===== config.mk =====
export PLATFORM = asap7
export DESIGN_NAME = xnor_dot_ctrl
export DESIGN_NICKNAME = d
export VERILOG_FILES = /design/src/rtl/xnor_dot_ctrl_pkg.sv /design/src/rtl/xnor_dot_ctrl_xor.sv /design/src/rtl/xnor_dot_ctrl.sv
export SDC_FILE = /design/constraint.sdc
export NUM_CORES = 1
export LEC_CHECK = 0
export BUFFER_PORTS_ARGS = -buffer_cell BUFx2_ASAP7_75t_R
export CAP_MARGIN = 20
export CORE_MARGIN = 1.2
export CORE_UTILIZATION = 55
export CORNER = TC
export CTS_CLUSTER_DIAMETER = 10
export CTS_CLUSTER_SIZE = 16
export DETAILED_ROUTE_END_ITERATION = 8
export PLACE_DENSITY_LB_ADDON = 0.15
export RECOVER_POWER = 100
export SYNTH_ARGS = -nofsm -noshare
export SYNTH_HDL_FRONTEND = slang
export SYNTH_HIERARCHICAL = 1
export SYNTH_MINIMUM_KEEP_SIZE = 0
export SYNTH_SLANG_ARGS = --single-unit

===== constraint.sdc =====
# times in ps, capacitances in fF
create_clock -name clk -period 1710 [get_ports clk]
set_input_delay 171 -clock clk [delete_from_list [all_inputs] [get_ports clk]]
set_output_delay 171 -clock clk [all_outputs]
set_load 10 [all_outputs]

===== src/rtl/xnor_dot_ctrl_pkg.sv =====
// Shared widths and FSM encoding for the binary XNOR/popcount dot-product controller.
package xnor_dot_ctrl_pkg;

  parameter int unsigned WORD_W = 16;
  parameter int unsigned LEN_W  = 8;
  parameter int unsigned HAM_W  = LEN_W + 4;
  parameter int unsigned DOT_W  = LEN_W + 5;

  typedef enum logic [1:0] {
    StIdle = 2'd0,
    StRun  = 2'd1,
    StDone = 2'd2
  } state_e;

endpackage


===== src/rtl/xnor_dot_ctrl_xor.sv =====
// Existing 16-bit bitwise XOR datapath; a set output bit marks a sign mismatch.
module XorX16 (
  input  logic [15:0] a,
  input  logic [15:0] b,
  output logic [15:0] y
);

  assign y = a ^ b;

endmodule


===== src/rtl/xnor_dot_ctrl.sv =====
// Binary dot-product controller: accumulates per-word mismatch counts over a job of len
// word pairs, then presents hamming and the signed dot product until consumed.
module xnor_dot_ctrl
  import xnor_dot_ctrl_pkg::*;
#(
  parameter int unsigned WORD_W = xnor_dot_ctrl_pkg::WORD_W,
  parameter int unsigned LEN_W  = xnor_dot_ctrl_pkg::LEN_W
) (
  input  logic                 clk,
  input  logic                 rst_n,
  input  logic                 start,
  input  logic [LEN_W-1:0]     len,
  input  logic                 abort,
  input  logic [WORD_W-1:0]    a_data,
  input  logic [WORD_W-1:0]    b_data,
  input  logic                 in_valid,
  output logic                 in_ready,
  output logic [LEN_W+3:0]     hamming,
  output logic [LEN_W+4:0]     dot,
  output logic                 result_valid,
  input  logic                 result_ready,
  output logic                 busy
);

  localparam int unsigned HamW = LEN_W + 4;
  localparam int unsigned DotW = LEN_W + 5;
  localparam int unsigned PopW = $clog2(WORD_W + 1);

  state_e            state_q, state_d;
  logic [LEN_W-1:0]  cnt_q, cnt_d;
  logic [LEN_W-1:0]  len_q, len_d;
  logic [HamW-1:0]   ham_q, ham_d;

  logic [WORD_W-1:0] diff;
  logic [PopW-1:0]   pop;
  logic              beat;

  XorX16 u_xor (
    .a (a_data),
    .b (b_data),
    .y (diff)
  );

  always_comb begin
    pop = '0;
    for (int i = 0; i < int'(WORD_W); i++) begin
      pop = pop + PopW'(diff[i]);
    end
  end

  assign in_ready     = (state_q == StRun);
  assign result_valid = (state_q == StDone);
  assign busy         = (state_q != StIdle);
  assign beat         = in_valid && in_ready;

  always_comb begin
    state_d = state_q;
    cnt_d   = cnt_q;
    len_d   = len_q;
    ham_d   = ham_q;
    unique case (state_q)
      StIdle: begin
        if (start) begin
          len_d   = len;
          cnt_d   = len;
          ham_d   = '0;
          state_d = (len == '0) ? StDone : StRun;
        end
      end
      StRun: begin
        if (abort) begin
          len_d   = '0;
          ham_d   = '0;
          state_d = StIdle;
        end else if (beat) begin
          ham_d = ham_q + HamW'(pop);
          cnt_d = cnt_q - LEN_W'(1);
          if (cnt_q == LEN_W'(1)) state_d = StDone;
        end
      end
      StDone: begin
        // Abort wins over result_ready so a cancelled job never leaves a stale result.
        if (abort) begin
          len_d   = '0;
          ham_d   = '0;
          state_d = StIdle;
        end else if (result_ready) begin
          state_d = StIdle;
        end
      end
      default: state_d = StIdle;
    endcase
  end

  always_ff @(posedge clk or negedge rst_n) begin
    if (!rst_n) begin
      state_q <= StIdle;
      cnt_q   <= '0;
      len_q   <= '0;
      ham_q   <= '0;
    end else begin
      state_q <= state_d;
      cnt_q   <= cnt_d;
      len_q   <= len_d;
      ham_q   <= ham_d;
    end
  end

  // Each word contributes WORD_W agreements minus 2 per mismatch; the sum fits DotW exactly.
  logic [DotW-1:0] total_bits;
  assign total_bits = DotW'(len_q) * DotW'(WORD_W);
  assign hamming    = ham_q;
  assign dot        = total_bits - {ham_q, 1'b0};

endmodule


---- Yosys cells after proc, flatten, opt, wreduce, memory -nomap -nowiden ----
Index checks and enable logic that the tools add are counted.
W data, S select, Z words.
storage, ports and cells
  bits of input ports ..................... 46
  word-level logic and storage cells ...... 65
  output and inout port bits .............. 28
  bits in registers ....................... 30
cells by class
  mux-type cells .......................... 19
  add/subtract/negate cells ............... 18
  bitwise gates (word level) .............. 1
  reduce and logical (&&, ||, !) cells .... 12
  equality and inequality tests ........... 11
operators by type and width
  operator               count
  $add A5 B1 Y5          11
  $mux W12               4
  $pmux W12 S3           1
  $mux W8                4
  $pmux W8 S2            2
  $xor A16 B16 Y16       1
  $mux W2                7
  $sub A12 B13 Y13       1
  $add A12 B5 Y12        1
  $reduce_and A4 Y1      3
  $ne A3 B2 Y1 const B   3
  $eq A8 B1 Y1 const B   1
  $logic_not A8 Y1       1
  $sub A8 B1 Y8 const B  1
  $ne A2 B2 Y1 const B   3
  $pmux W2 S3            1
  $reduce_bool A2 Y1     3
  $add A4 B1 Y5          1
  $add A3 B1 Y4          1
  $ne A2 B1 Y1 const B   2
  $add A2 B1 Y3          1
  $reduce_and A3 Y1      1
  $reduce_bool A3 Y1     1
  $add A1 B1 Y2          1
  other kinds (5)        5

---- Logic depth before layout (Yosys ltp) ----
Gate-level depths: netlist of run 1.
  word-level depth ........................ 20
  mapped depth ............................ 16

---- Hierarchy ----
Netlist of run 1, hierarchy kept.
by module, submodules not included
  module         seq. area each (um2)  instances  area an instance (um2)  cells each
  xnor_dot_ctrl  11.372                1          38.331                  295
  XorX16         0.000                 1          2.799                   16

---- Worst setup path after synthesis of run 1 ----
OpenSTA, ideal clock, no wires.
  path kind ............................... input port to flip-flop
  start point ............................. in a_data[0]
  end point ............................... reg ham_q[10] (netlist: hamming[10])
  stages .................................. 14
  data required time ...................... 1,690.2 ps
  buffers on the path ..................... 0
  data arrival time ....................... 686.9 ps
  slack ................................... 1,003.3 ps
  cells stage by stage .................... XOR2x1 > FAx1 > FAx1 > INVx1 > FAx1 > INVx1 > FAx1 > FAx1 > MAJx2 > OA211x2 > OAI22x1 > OA21x2 > AO31x2 > AND3x2
between the ends
  longest elaborated chain between the ends .. 20
RTL lines
  element                       line                    RTL
  start: declaration            xnor_dot_ctrl.sv:14     input logic [WORD_W-1:0] a_data,
  $xor A16 B16 Y16              xnor_dot_ctrl_xor.sv:8  assign y = a ^ b;
  $add A1 B1 Y2                 xnor_dot_ctrl.sv:47     pop = pop + PopW'(diff[i]);
  $add A2 B1 Y3                 xnor_dot_ctrl.sv:47
  $add A3 B1 Y4                 xnor_dot_ctrl.sv:47
  $add A4 B1 Y5                 xnor_dot_ctrl.sv:47
  $add A5 B1 Y5 (11 in series)  xnor_dot_ctrl.sv:47
  $add A12 B5 Y12               xnor_dot_ctrl.sv:76     ham_d = ham_q + HamW'(pop);
  $mux W12                      xnor_dot_ctrl.sv:75     end else if (beat) begin
  $mux W12                      xnor_dot_ctrl.sv:71     if (abort) begin
  $pmux W12 S3                  xnor_dot_ctrl.sv:61     unique case (state_q)
  end signal: assignment        xnor_dot_ctrl.sv:105    ham_q <= ham_d;
  end: declaration              xnor_dot_ctrl.sv:32     logic [HamW-1:0] ham_q, ham_d;
Every way passes these cells. The select of a mux whose other input is x is not followed.
A chain may end at the register's enable or synchronous reset.

---- Final worst setup path of run 1 ----
  start point ............................. in a_data[0]
  end point ............................... reg ham_q[6] (netlist: hamming[6])
between the ends
  longest elaborated chain between the ends .. 20
RTL lines
  element                       line                    RTL
  $xor A16 B16 Y16              xnor_dot_ctrl_xor.sv:8
  via diff[0]                   xnor_dot_ctrl.sv:34     logic [WORD_W-1:0] diff;
  $add A1 B1 Y2                 xnor_dot_ctrl.sv:47
  $add A2 B1 Y3                 xnor_dot_ctrl.sv:47
  $add A3 B1 Y4                 xnor_dot_ctrl.sv:47
  $add A4 B1 Y5                 xnor_dot_ctrl.sv:47
  $add A5 B1 Y5 (11 in series)  xnor_dot_ctrl.sv:47
  $add A12 B5 Y12               xnor_dot_ctrl.sv:76
  $mux W12                      xnor_dot_ctrl.sv:75
  $mux W12                      xnor_dot_ctrl.sv:71
  $pmux W12 S3                  xnor_dot_ctrl.sv:61
The timed path passes the listed nets, and every way through them passes these cells. The select of a mux whose other input is x is not followed.

==> results of run 1 <==
cell families (layout without fill, tap and decap cells):
| kind of cell | after synthesis | after routing | synth area share [%] |
|---|---|---|---|
| compound gates | 85 | 85 | 23.75 |
| flops | 30 | 30 | 27.65 |
| xor+xnor | 40 | 40 | 16.24 |
| simple gates | 66 | 66 | 15.14 |
| buf+inv | 69 | 136 | 8.649 |
| fa+ha+maj | 19 | 19 | 8.366 |
| other cells | 2 | 31 | 0.2127 |
cell type report:
type	instances	area share [%]
clock buffer	8	1.663
inverter	56	4.988
multi-input combinational	210	53.06
sequential	30	23.16
tap	62	3.682
tie	31	2.761
timing repair buffer	72	10.69
metal layers:
| metal | vias to the layer above | wire [microns] | GRT usage (%) |
|---|---|---|---|
| M3 | 232 | 396 | 16.28 |
| M6 | 0 | 0 | 0 |
| M4 | 49 | 95 | 2.549 |
| M1 | 1161 | - | - |
| M5 | 0 | 41 | 2.944 |
| M2 | 1706 | 293 | 20.00 |
| M7 | - | 0 | 0 |
metrics by stage:
stage | power [uW] | hold slack, ps | worst slack, ps
3_5_place_dp | 231.7 | 67.64 | 951.2
4_1_cts | 246.8 | 66.33 | 1006
6_report | 245.9 | 66.74 | 1003
5_1_grt | 255.7 | 66.83 | 980.8
2_1_floorplan | 207.2 | 63.68 | 1003
3_3_place_gp | 230.0 | 67.72 | 963.9
worst max-delay path: stages:
cell	delay (ps)
BUFx2	17
XOR2x1	28
FAx1	73
FAx1	57
INVx1	21
FAx1	53
INVx1	18
FAx1	61
FAx1	55
MAJx2	45
OA211x2	30
OAI22x1	14
NOR2x1	39
OA211x2	38
OR2x2	20
how the worst min path moves through the flow:
stage             start  depth (start not counted)        to
6_report       cnt_q[3]                          1  cnt_q[3]
5_1_grt        cnt_q[3]                          1  cnt_q[3]
4_1_cts        cnt_q[3]                          1  cnt_q[3]
3_5_place_dp   cnt_q[3]                          1  cnt_q[3]
3_3_place_gp   cnt_q[3]                          1  cnt_q[3]
2_1_floorplan  cnt_q[3]                          1  cnt_q[3]
state kept, by name (all words and copies together), names as in the netlist:
register	cells
hamming	12
cnt_q	8
len_q	8
state_q	2
cell usage in the layout, fill, tap and decap left out, types with 2 or more instances in the layout:
cell type	Yosys	layout
AND2x2	15	15
AND3x1	9	9
AND3x2	3	3
AND4x1	2	2
AO21x1	26	26
AO221x1	3	3
AO22x1	6	6
AO32x1	14	14
AOI21x1	4	4
AOI22x1	7	7
BUFx2	9	78
DFFASRHQNx1	30	30
FAx1	13	13
INVx1	53	56
MAJx2	6	6
NAND2x1	9	9
NOR2x1	2	3
OA211x2	6	6
OA21x2	6	6
OAI21x1	6	6
OAI22x1	3	3
OR2x2	9	9
OR3x1	4	4
OR4x1	6	6
OR5x1	2	2
TIEHIx1	1	30
XNOR2x1	2	2
XNOR2x2	17	17
XOR2x1	16	16
XOR2x2	5	5
power breakdown:
part / switching, uW / leakage [uW] / internal (uW)
Clock: 7.47 / 0.000955 / 7.92
Combinational: 112 / 0.0292 / 79.8
Sequential: 10.6 / 0.00474 / 27.9
Total: 130 / 0.0349 / 116
==> results_dict.tcl, run 1 <==
set metrics [dict create \
    cts_setup_buffers 0 \
    path_class "input pin to register" \
    post-synth-top-area-cell "DFFASRHQNx1" \
    num_vias 3148 \
    path_max_fanout 8 \
    layout.nets 465 \
    placed_area_sq_um 48.39 \
    fin_cells 469 \
    cts_resized 0 \
    cts_max_path_buffers 2 \
    worstSetupStartpoint "a_data[0]" \
    ff2ff_path_depth 14 \
    worstSetupEndpoint "hamming[6]" \
    max_slew_margin_pct 56.43 \
    status "finished clean" \
    synth_most_common_cell "INVx1" \
    clkLatencyLatePin_ps 52 \
    cts_num_sinks 30 \
    multiInputGateArea_sq_um 26.05 \
    synth.top_cell.area_share_pct 27.65 \
    syn_avg_cell_area_sq_um 0.1323 \
    setup_tns_ps 0 \
    syn_to_final_growth_pct 19.39 \
    rsz0062_at_grt "false" \
    rows 31 \
    drc 0 \
    worstReg2RegEnd "hamming[6]" \
    ys_ff_latch 30 \
    cap_violations 0 \
    power.leakage_uw 0.03487 \
    skew_ps 4.791 \
    synth_cell_type_count 43 \
    dieArea_sq_um 122.0 \
    die_x_microns 11.05 \
    synth_area_sq_um 41.13 \
    cts-root-buf "BUFx2" \
    antenna_cells 0 \
    hpwl_microns 687.3 \
    critPathLaunchType "input pin" \
    hold_viol 0 \
    grt_overflow_total 0 \
    period_minus_slack_ps 706.6 \
    ys.warnings.count 33 \
    grtUsageTotal_pct 8.517 \
    synth-async-reset-ratio_pct 100.0 \
    setup_viol 0 \
    worst-r2r-setup-slack_ps 1059 \
    ys.flop_type "DFFASRHQNx1" \
    r2r_start "hamming[0]" \
    synth.top_cells.by_count "INVx1, DFFASRHQNx1, AO21x1, XNOR2x2, XOR2x1" \
    avgViaCountPerCell 6.712 \
    hold_path.class "register to register" \
    power_density_nw_per_um2 5007 \
    ios 74 \
    cts_tree "done" \
    grt_pass1_wl_mm 1.390 \
    max_freq_mhz 1415 \
    postSynthCellCount 311 \
    crit_required_ps 1745 \
    worst_pin_slew_ps 139.4 \
    fin_util_pct 68.33 \
    firstDrtPassIters 3 \
    endpoint_kind "register" \
    routed_wl_microns 827 \
    grt_start_max_net_pins 31 \
    fillerInstances 411 \
    place_inst 461 \
    antenna_left 0 \
    port_buffers 72 \
    fp.dieH_microns 11.05 \
    path_clk_slew_ps 29 \
    cts_hold_buf 0 \
    yosysSeqAreaShare_pct 27.65 \
    post_drt_wl_per_cell_microns 1.763 \
    grt_pass1_vias 3030 \
    first_iter_violations 103 \
    finalCritPeriodShare_pct 41.32 \
    final_layout_size_suffix_gt1_share_pct 37.35 \
    ir_drop_uv 2108 \
    seq_area_sq_um 11.37 \
    initial_core_util_pct 57.23 \
    critPathArrivalTime_ps 741 \
    synthTopCellsByArea "DFFASRHQNx1, XOR2x1, XNOR2x2" \
    h-tree-depth 2 \
    final_area_sq_um 49.11 \
    numCtsBuffers 5 \
    slew_viol_final 0 \
    place_congestion 0.5742 \
    core_sq_um 71.86 \
]
(Power assumes the default switching activity.)
==> run 2: changes to the inputs <==
==> constraint.sdc (replaced) <==
# times in ps, capacitances in fF
create_clock -name clk -period 737 [get_ports clk]
set_input_delay 73.7 -clock clk [delete_from_list [all_inputs] [get_ports clk]]
set_output_delay 73.7 -clock clk [all_outputs]
set_load 10 [all_outputs]
==> results_dict.tcl, run 2 (synthesis gave the netlist of run 1 again) <==
set metrics [dict create \
    status "finished clean" \
    cts_resized 0 \
    h-tree-depth 2 \
    combPwrFrac_pct 78.1 \
    fillerInstances 408 \
    crit_required_ps 771 \
    cp_slowest_cell "DFFASRHQNx1" \
    max_freq_mhz 1551 \
    path_cells "INVx1 -> FAx1 -> FAx1 -> INVx1 -> FAx1 -> INVx1 -> FAx1 -> FAx1 -> MAJx2 -> OA211x2 -> OAI22x1 -> NOR2x1 -> OA211x2 -> OR2x2" \
    cts_tree "done" \
    worstSetupStartpoint "hamming[0]" \
    crit_family "adder cells" \
    netSwitchingPower_uw 301.3 \
    layout_commonest_cell "BUFx2" \
    path_max_fanout 8 \
    power_density_nw_per_um2 11600 \
    rsz0062_at_grt "false" \
    power.leakage_uw 0.03487 \
    clkPwrFrac_pct 6.2 \
    initial_core_util_pct 57.23 \
    numCtsBuffers 5 \
    path_clk_slew_ps 31 \
    fp.dieH_microns 11.05 \
    grt_overflow_total 0 \
    r2r_start "hamming[0]" \
    num_vias 3159 \
    layout.nets 465 \
    m4WireLength_microns 100 \
    core_sq_um 71.86 \
    syn_to_final_growth_pct 19.39 \
    seq_area_sq_um 11.37 \
    critPathArrivalTime_ps 679 \
    switching_share_pct 52.91 \
    slew_viol_final 0 \
    cts_max_path_buffers 2 \
    setup_tns_ps 0 \
    cpMostUsedCell "FAx1" \
    ios 74 \
    rows 31 \
    dieArea_sq_um 122.0 \
    path_buf_inv 3 \
    critPathLaunchType "register" \
    critPathMaxStageDelay_ps 76 \
    final_layout_size_suffix_gt1_share_pct 37.35 \
    antenna_left 0 \
    ir_drop_uv 4531 \
    layout_common_cells "BUFx2, INVx1, DFFASRHQNx1, TIEHIx1, AO21x1" \
    fin_util_pct 68.33 \
    drc 0 \
    hpwl_microns 669.6 \
    firstDrtPassIters 4 \
    post_drt_wl_per_cell_microns 1.740 \
    largest_reg_flops 12 \
    power.internal_uw 268.2 \
    routed_wl_microns 816 \
    port_buffers 72 \
    clkLatencyLatePin_ps 51 \
    period_minus_slack_ps 644.9 \
    max_slew_margin_pct 57.29 \
    place_congestion 0.5765 \
    hold_path.class "input pin to asynchronous set/reset pin" \
    cap_violations 0 \
    multiInputGateArea_sq_um 26.05 \
    grt_start_max_net_pins 31 \
    cts_num_sinks 30 \
    grt_pass1_wl_mm 1.349 \
    first_iter_violations 120 \
    antenna_cells 0 \
    path_class "register to register" \
    skew_ps 5.151 \
    cts_hold_buf 0 \
    route.m3.wl_microns 383 \
    finalCritPeriodShare_pct 87.50 \
    endpoint_kind "register" \
    setup_viol 0 \
    seqPwrFrac_pct 15.7 \
    grt_pass1_vias 2901 \
    m2_length_microns 289 \
    die_x_microns 11.05 \
    avgViaCountPerCell 6.736 \
    grtUsageTotal_pct 8.282 \
    cts-root-buf "BUFx2" \
    hold_viol 0 \
    cts_setup_buffers 0 \
    worst_pin_slew_ps 136.7 \
]
## run 2: layout make-up
type,count,share of cell area [%]
tie,31,2.761
timing repair buffer,72,10.69
inverter,56,4.988
clock buffer,8,1.663
multi-input combinational,210,53.06
tap,62,3.682
sequential,30,23.16
## run 2: worst paths after layout
path                       depth (start not counted)  slack [ps]    endpoint
setup reg to reg                                  14          92  hamming[6]
max in group asynchronous                          1         663    cnt_q[1]
hold / removal                                     1          37  hamming[8]
min in group clk                                   2          43    len_q[6]
hold reg to reg                                    1          68    cnt_q[3]
setup / recovery                                  14          92  hamming[6]
## run 2: routing by layer
metal	GRT usage [%]	up-vias	part of all wire, %
M7	0	-	0
M6	0	0	0
M5	2.910	0	5.1
M4	2.614	53	12
M3	15.65	244	47
M2	19.51	1702	35
M1	-	1160	-
## run 2: power groups by stage
stage                     Clock [uW]  Combinational [uW]  Sequential [uW]
final                           35.3                 445             89.3
after global routing            36.7                 464             90.6
after CTS                       35.5                 447             89.2
after detailed placement           0                 446             90.5
after global placement             0                 443             90.4
after floorplan                    0                 399             81.6
## run 2: worst reg2reg max path, stage delays in order (launching register included)
cell and delay, ps:
DFFASRHQNx1 76, INVx1 32, FAx1 73, FAx1 56, INVx1 21, FAx1 52, INVx1 17, FAx1 59
FAx1 53, MAJx2 45, OA211x2 30, OAI22x1 15, NOR2x1 40, OA211x2 40, OR2x2 20
## run 2: stage by stage
stage                     setup slack [ps]  total power, uW  instance area, sq um  std cells  hold WS [ps]
after global routing                 60.55            591.7                 49.11        469         40.08
after global placement               85.00            533.4                 48.39        461         67.75
after CTS                            93.45            571.7                 49.21        469         41.98
final                                92.10            569.6                 49.11        469         37.02
after detailed placement             77.66            536.3                 48.39        461         66.92
after floorplan                      79.99            480.8                 42.40        340         52.54
==> run 3: changes to the inputs <==
--- a/config.mk
+++ b/config.mk
@@ -7,8 +7,9 @@
 export LEC_CHECK = 0
 export BUFFER_PORTS_ARGS = -buffer_cell BUFx2_ASAP7_75t_R
 export CAP_MARGIN = 20
+export CORE_ASPECT_RATIO = 0.75
 export CORE_MARGIN = 1.2
-export CORE_UTILIZATION = 55
+export CORE_UTILIZATION = 35
 export CORNER = TC
 export CTS_CLUSTER_DIAMETER = 10
 export CTS_CLUSTER_SIZE = 16
==> constraint.sdc (replaced) <==
# times in ps, capacitances in fF
create_clock -name clk -period 820 [get_ports clk]
set_input_delay 82 -clock clk [delete_from_list [all_inputs] [get_ports clk]]
set_output_delay 82 -clock clk [all_outputs]
set_load 10 [all_outputs]
==> results_dict.tcl, run 3 (synthesis gave the netlist of run 1 again) <==
set metrics [dict create \
    finalCritPeriodShare_pct 80.95 \
    cp.depth 14 \
    cap_violations 0 \
    firstDrtPassIters 4 \
    rows 34 \
    rsz0062_at_grt "false" \
    ios 74 \
    ff2ff_path_depth 14 \
    hpwl_microns 762.1 \
    power.leakage_uw 0.03512 \
    routed_wl_microns 929 \
    fp.dieH_microns 11.79 \
    slew_viol_final 0 \
    final_layout_size_suffix_gt1_share_pct 37.35 \
    hold_viol 0 \
    period_minus_slack_ps 663.8 \
    grt_start_max_net_pins 31 \
    first_iter_violations 99 \
    syn_to_final_growth_pct 20.17 \
    worstReg2RegEnd "hamming[6]" \
    cts_resized 0 \
    crit_required_ps 860 \
    path_max_fanout 8 \
    p_total_uw 520.8 \
    critPathMaxStageDelay_ps 76 \
    layout_commonest_cell "BUFx2" \
    cts_hold_buf 0 \
    fillerInstances 635 \
    layout_common_cells "BUFx2, INVx1, DFFASRHQNx1, TIEHIx1, AO21x1" \
    port_buffers 72 \
    avgViaCountPerCell 6.678 \
    cts_tree "done" \
    clkLatencyLatePin_ps 56 \
    max_freq_mhz 1507 \
    antenna_left 0 \
    cts_max_path_buffers 2 \
    post_drt_wl_per_cell_microns 1.956 \
    die_x_microns 14.92 \
    critPathArrivalTime_ps 703 \
    setup_slack_ps 156.2 \
    grt_pass1_wl_mm 1.485 \
    place_congestion 0.5326 \
    crit_family "adder cells" \
    status "finished clean" \
    post-place-ws_ps 138.7 \
    path_cells "INVx1 -> FAx1 -> FAx1 -> INVx1 -> FAx1 -> INVx1 -> FAx1 -> FAx1 -> MAJx2 -> OA211x2 -> OAI22x1 -> NOR2x1 -> OA211x2 -> OR2x2" \
    path_class "register to register" \
    skew_ps 3.613 \
    setup_tns_ps 0 \
    numCtsBuffers 5 \
    cts_setup_buffers 0 \
    critPathLaunchType "register" \
    grt_pass1_vias 3042 \
    cts_num_sinks 30 \
    h-tree-depth 2 \
    core_sq_um 114.5 \
    worst_hold_slack_ps 44.15 \
    worst_pin_slew_ps 145.9 \
    cts-root-buf "BUFx4" \
    path_clk_slew_ps 21 \
    layout.nets 465 \
    path_buf_inv 3 \
    initial_core_util_pct 35.92 \
    grtUsageTotal_pct 6.535 \
    num_vias 3172 \
    r2r_start "hamming[0]" \
    grt_overflow_total 0 \
    cp_slowest_cell "FAx1" \
    antenna_cells 0 \
    max_slew_margin_pct 54.42 \
    largest_reg_flops 12 \
    worst-r2r-setup-slack_ps 156 \
    hold_path.class "input pin to asynchronous set/reset pin" \
    dieArea_sq_um 175.8 \
    setup_viol 0 \
    cpMostUsedCell "FAx1" \
    power_density_nw_per_um2 10540 \
    ir_drop_uv 2068 \
    drc 0 \
    endpoint_kind "register" \
]
[run 3: worst max-delay path by stage]
stage	startpoint	endpoint
2_1_floorplan	hamming[0]	hamming[10]
3_3_place_gp	a_data[0]	hamming[10]
3_5_place_dp	a_data[0]	hamming[10]
4_1_cts	hamming[0]	hamming[7]
5_1_grt	hamming[0]	hamming[6]
6_report	hamming[0]	hamming[6]
[run 3: cell type report]
cell class | count | area [sq um] | area share (%)
Multi-Input combinational cell | 210 | 26.05 | 52.71
Sequential cell | 30 | 11.37 | 23.01
Timing Repair Buffer | 72 | 5.249 | 10.62
Inverter | 56 | 2.449 | 4.956
Tap cell | 68 | 1.983 | 4.012
Tie cell | 31 | 1.356 | 2.743
Clock buffer | 8 | 0.9623 | 1.947
[run 3: power breakdown]
group	leakage, uW	internal (uW)	switching (uW)	total [uW]
Sequential	0.00474	58.3	21.6	79.9
Clock	0.00121	21.3	15.8	37.1
Combinational	0.0292	167	237	404
Total	0.0351	246	275	521
[run 3: per-layer routing]
metal / track usage (%) / vias to the layer above / wire length (microns)
M4: 2.269 / 56 / 77
M5: 2.395 / 0 / 49
M7: 0 / - / 0
M3: 11.25 / 183 / 401
M1: - / 1161 / -
M2: 16.27 / 1772 / 401
M6: 0 / 0 / 0
[run 3: worst register-to-register path, delay by kind of cell, from the launching register on]
kind,cells,stage delay [ps]
adders and majority gates,6,359
AOI/OAI and AO/OA,3,83
buffers and inverters,3,74
DFF,1,73
and+or+nand+nor,2,59
[run 3: through the flow]
stage | utilization (%) | area (sq um) | cells
final | 43.16 | 49.43 | 475
after global routing | 43.16 | 49.43 | 475
after CTS | 43.25 | 49.53 | 475
after detailed placement | 42.41 | 48.57 | 467
after global placement | 42.41 | 48.57 | 467
after floorplan | - | 42.40 | 340
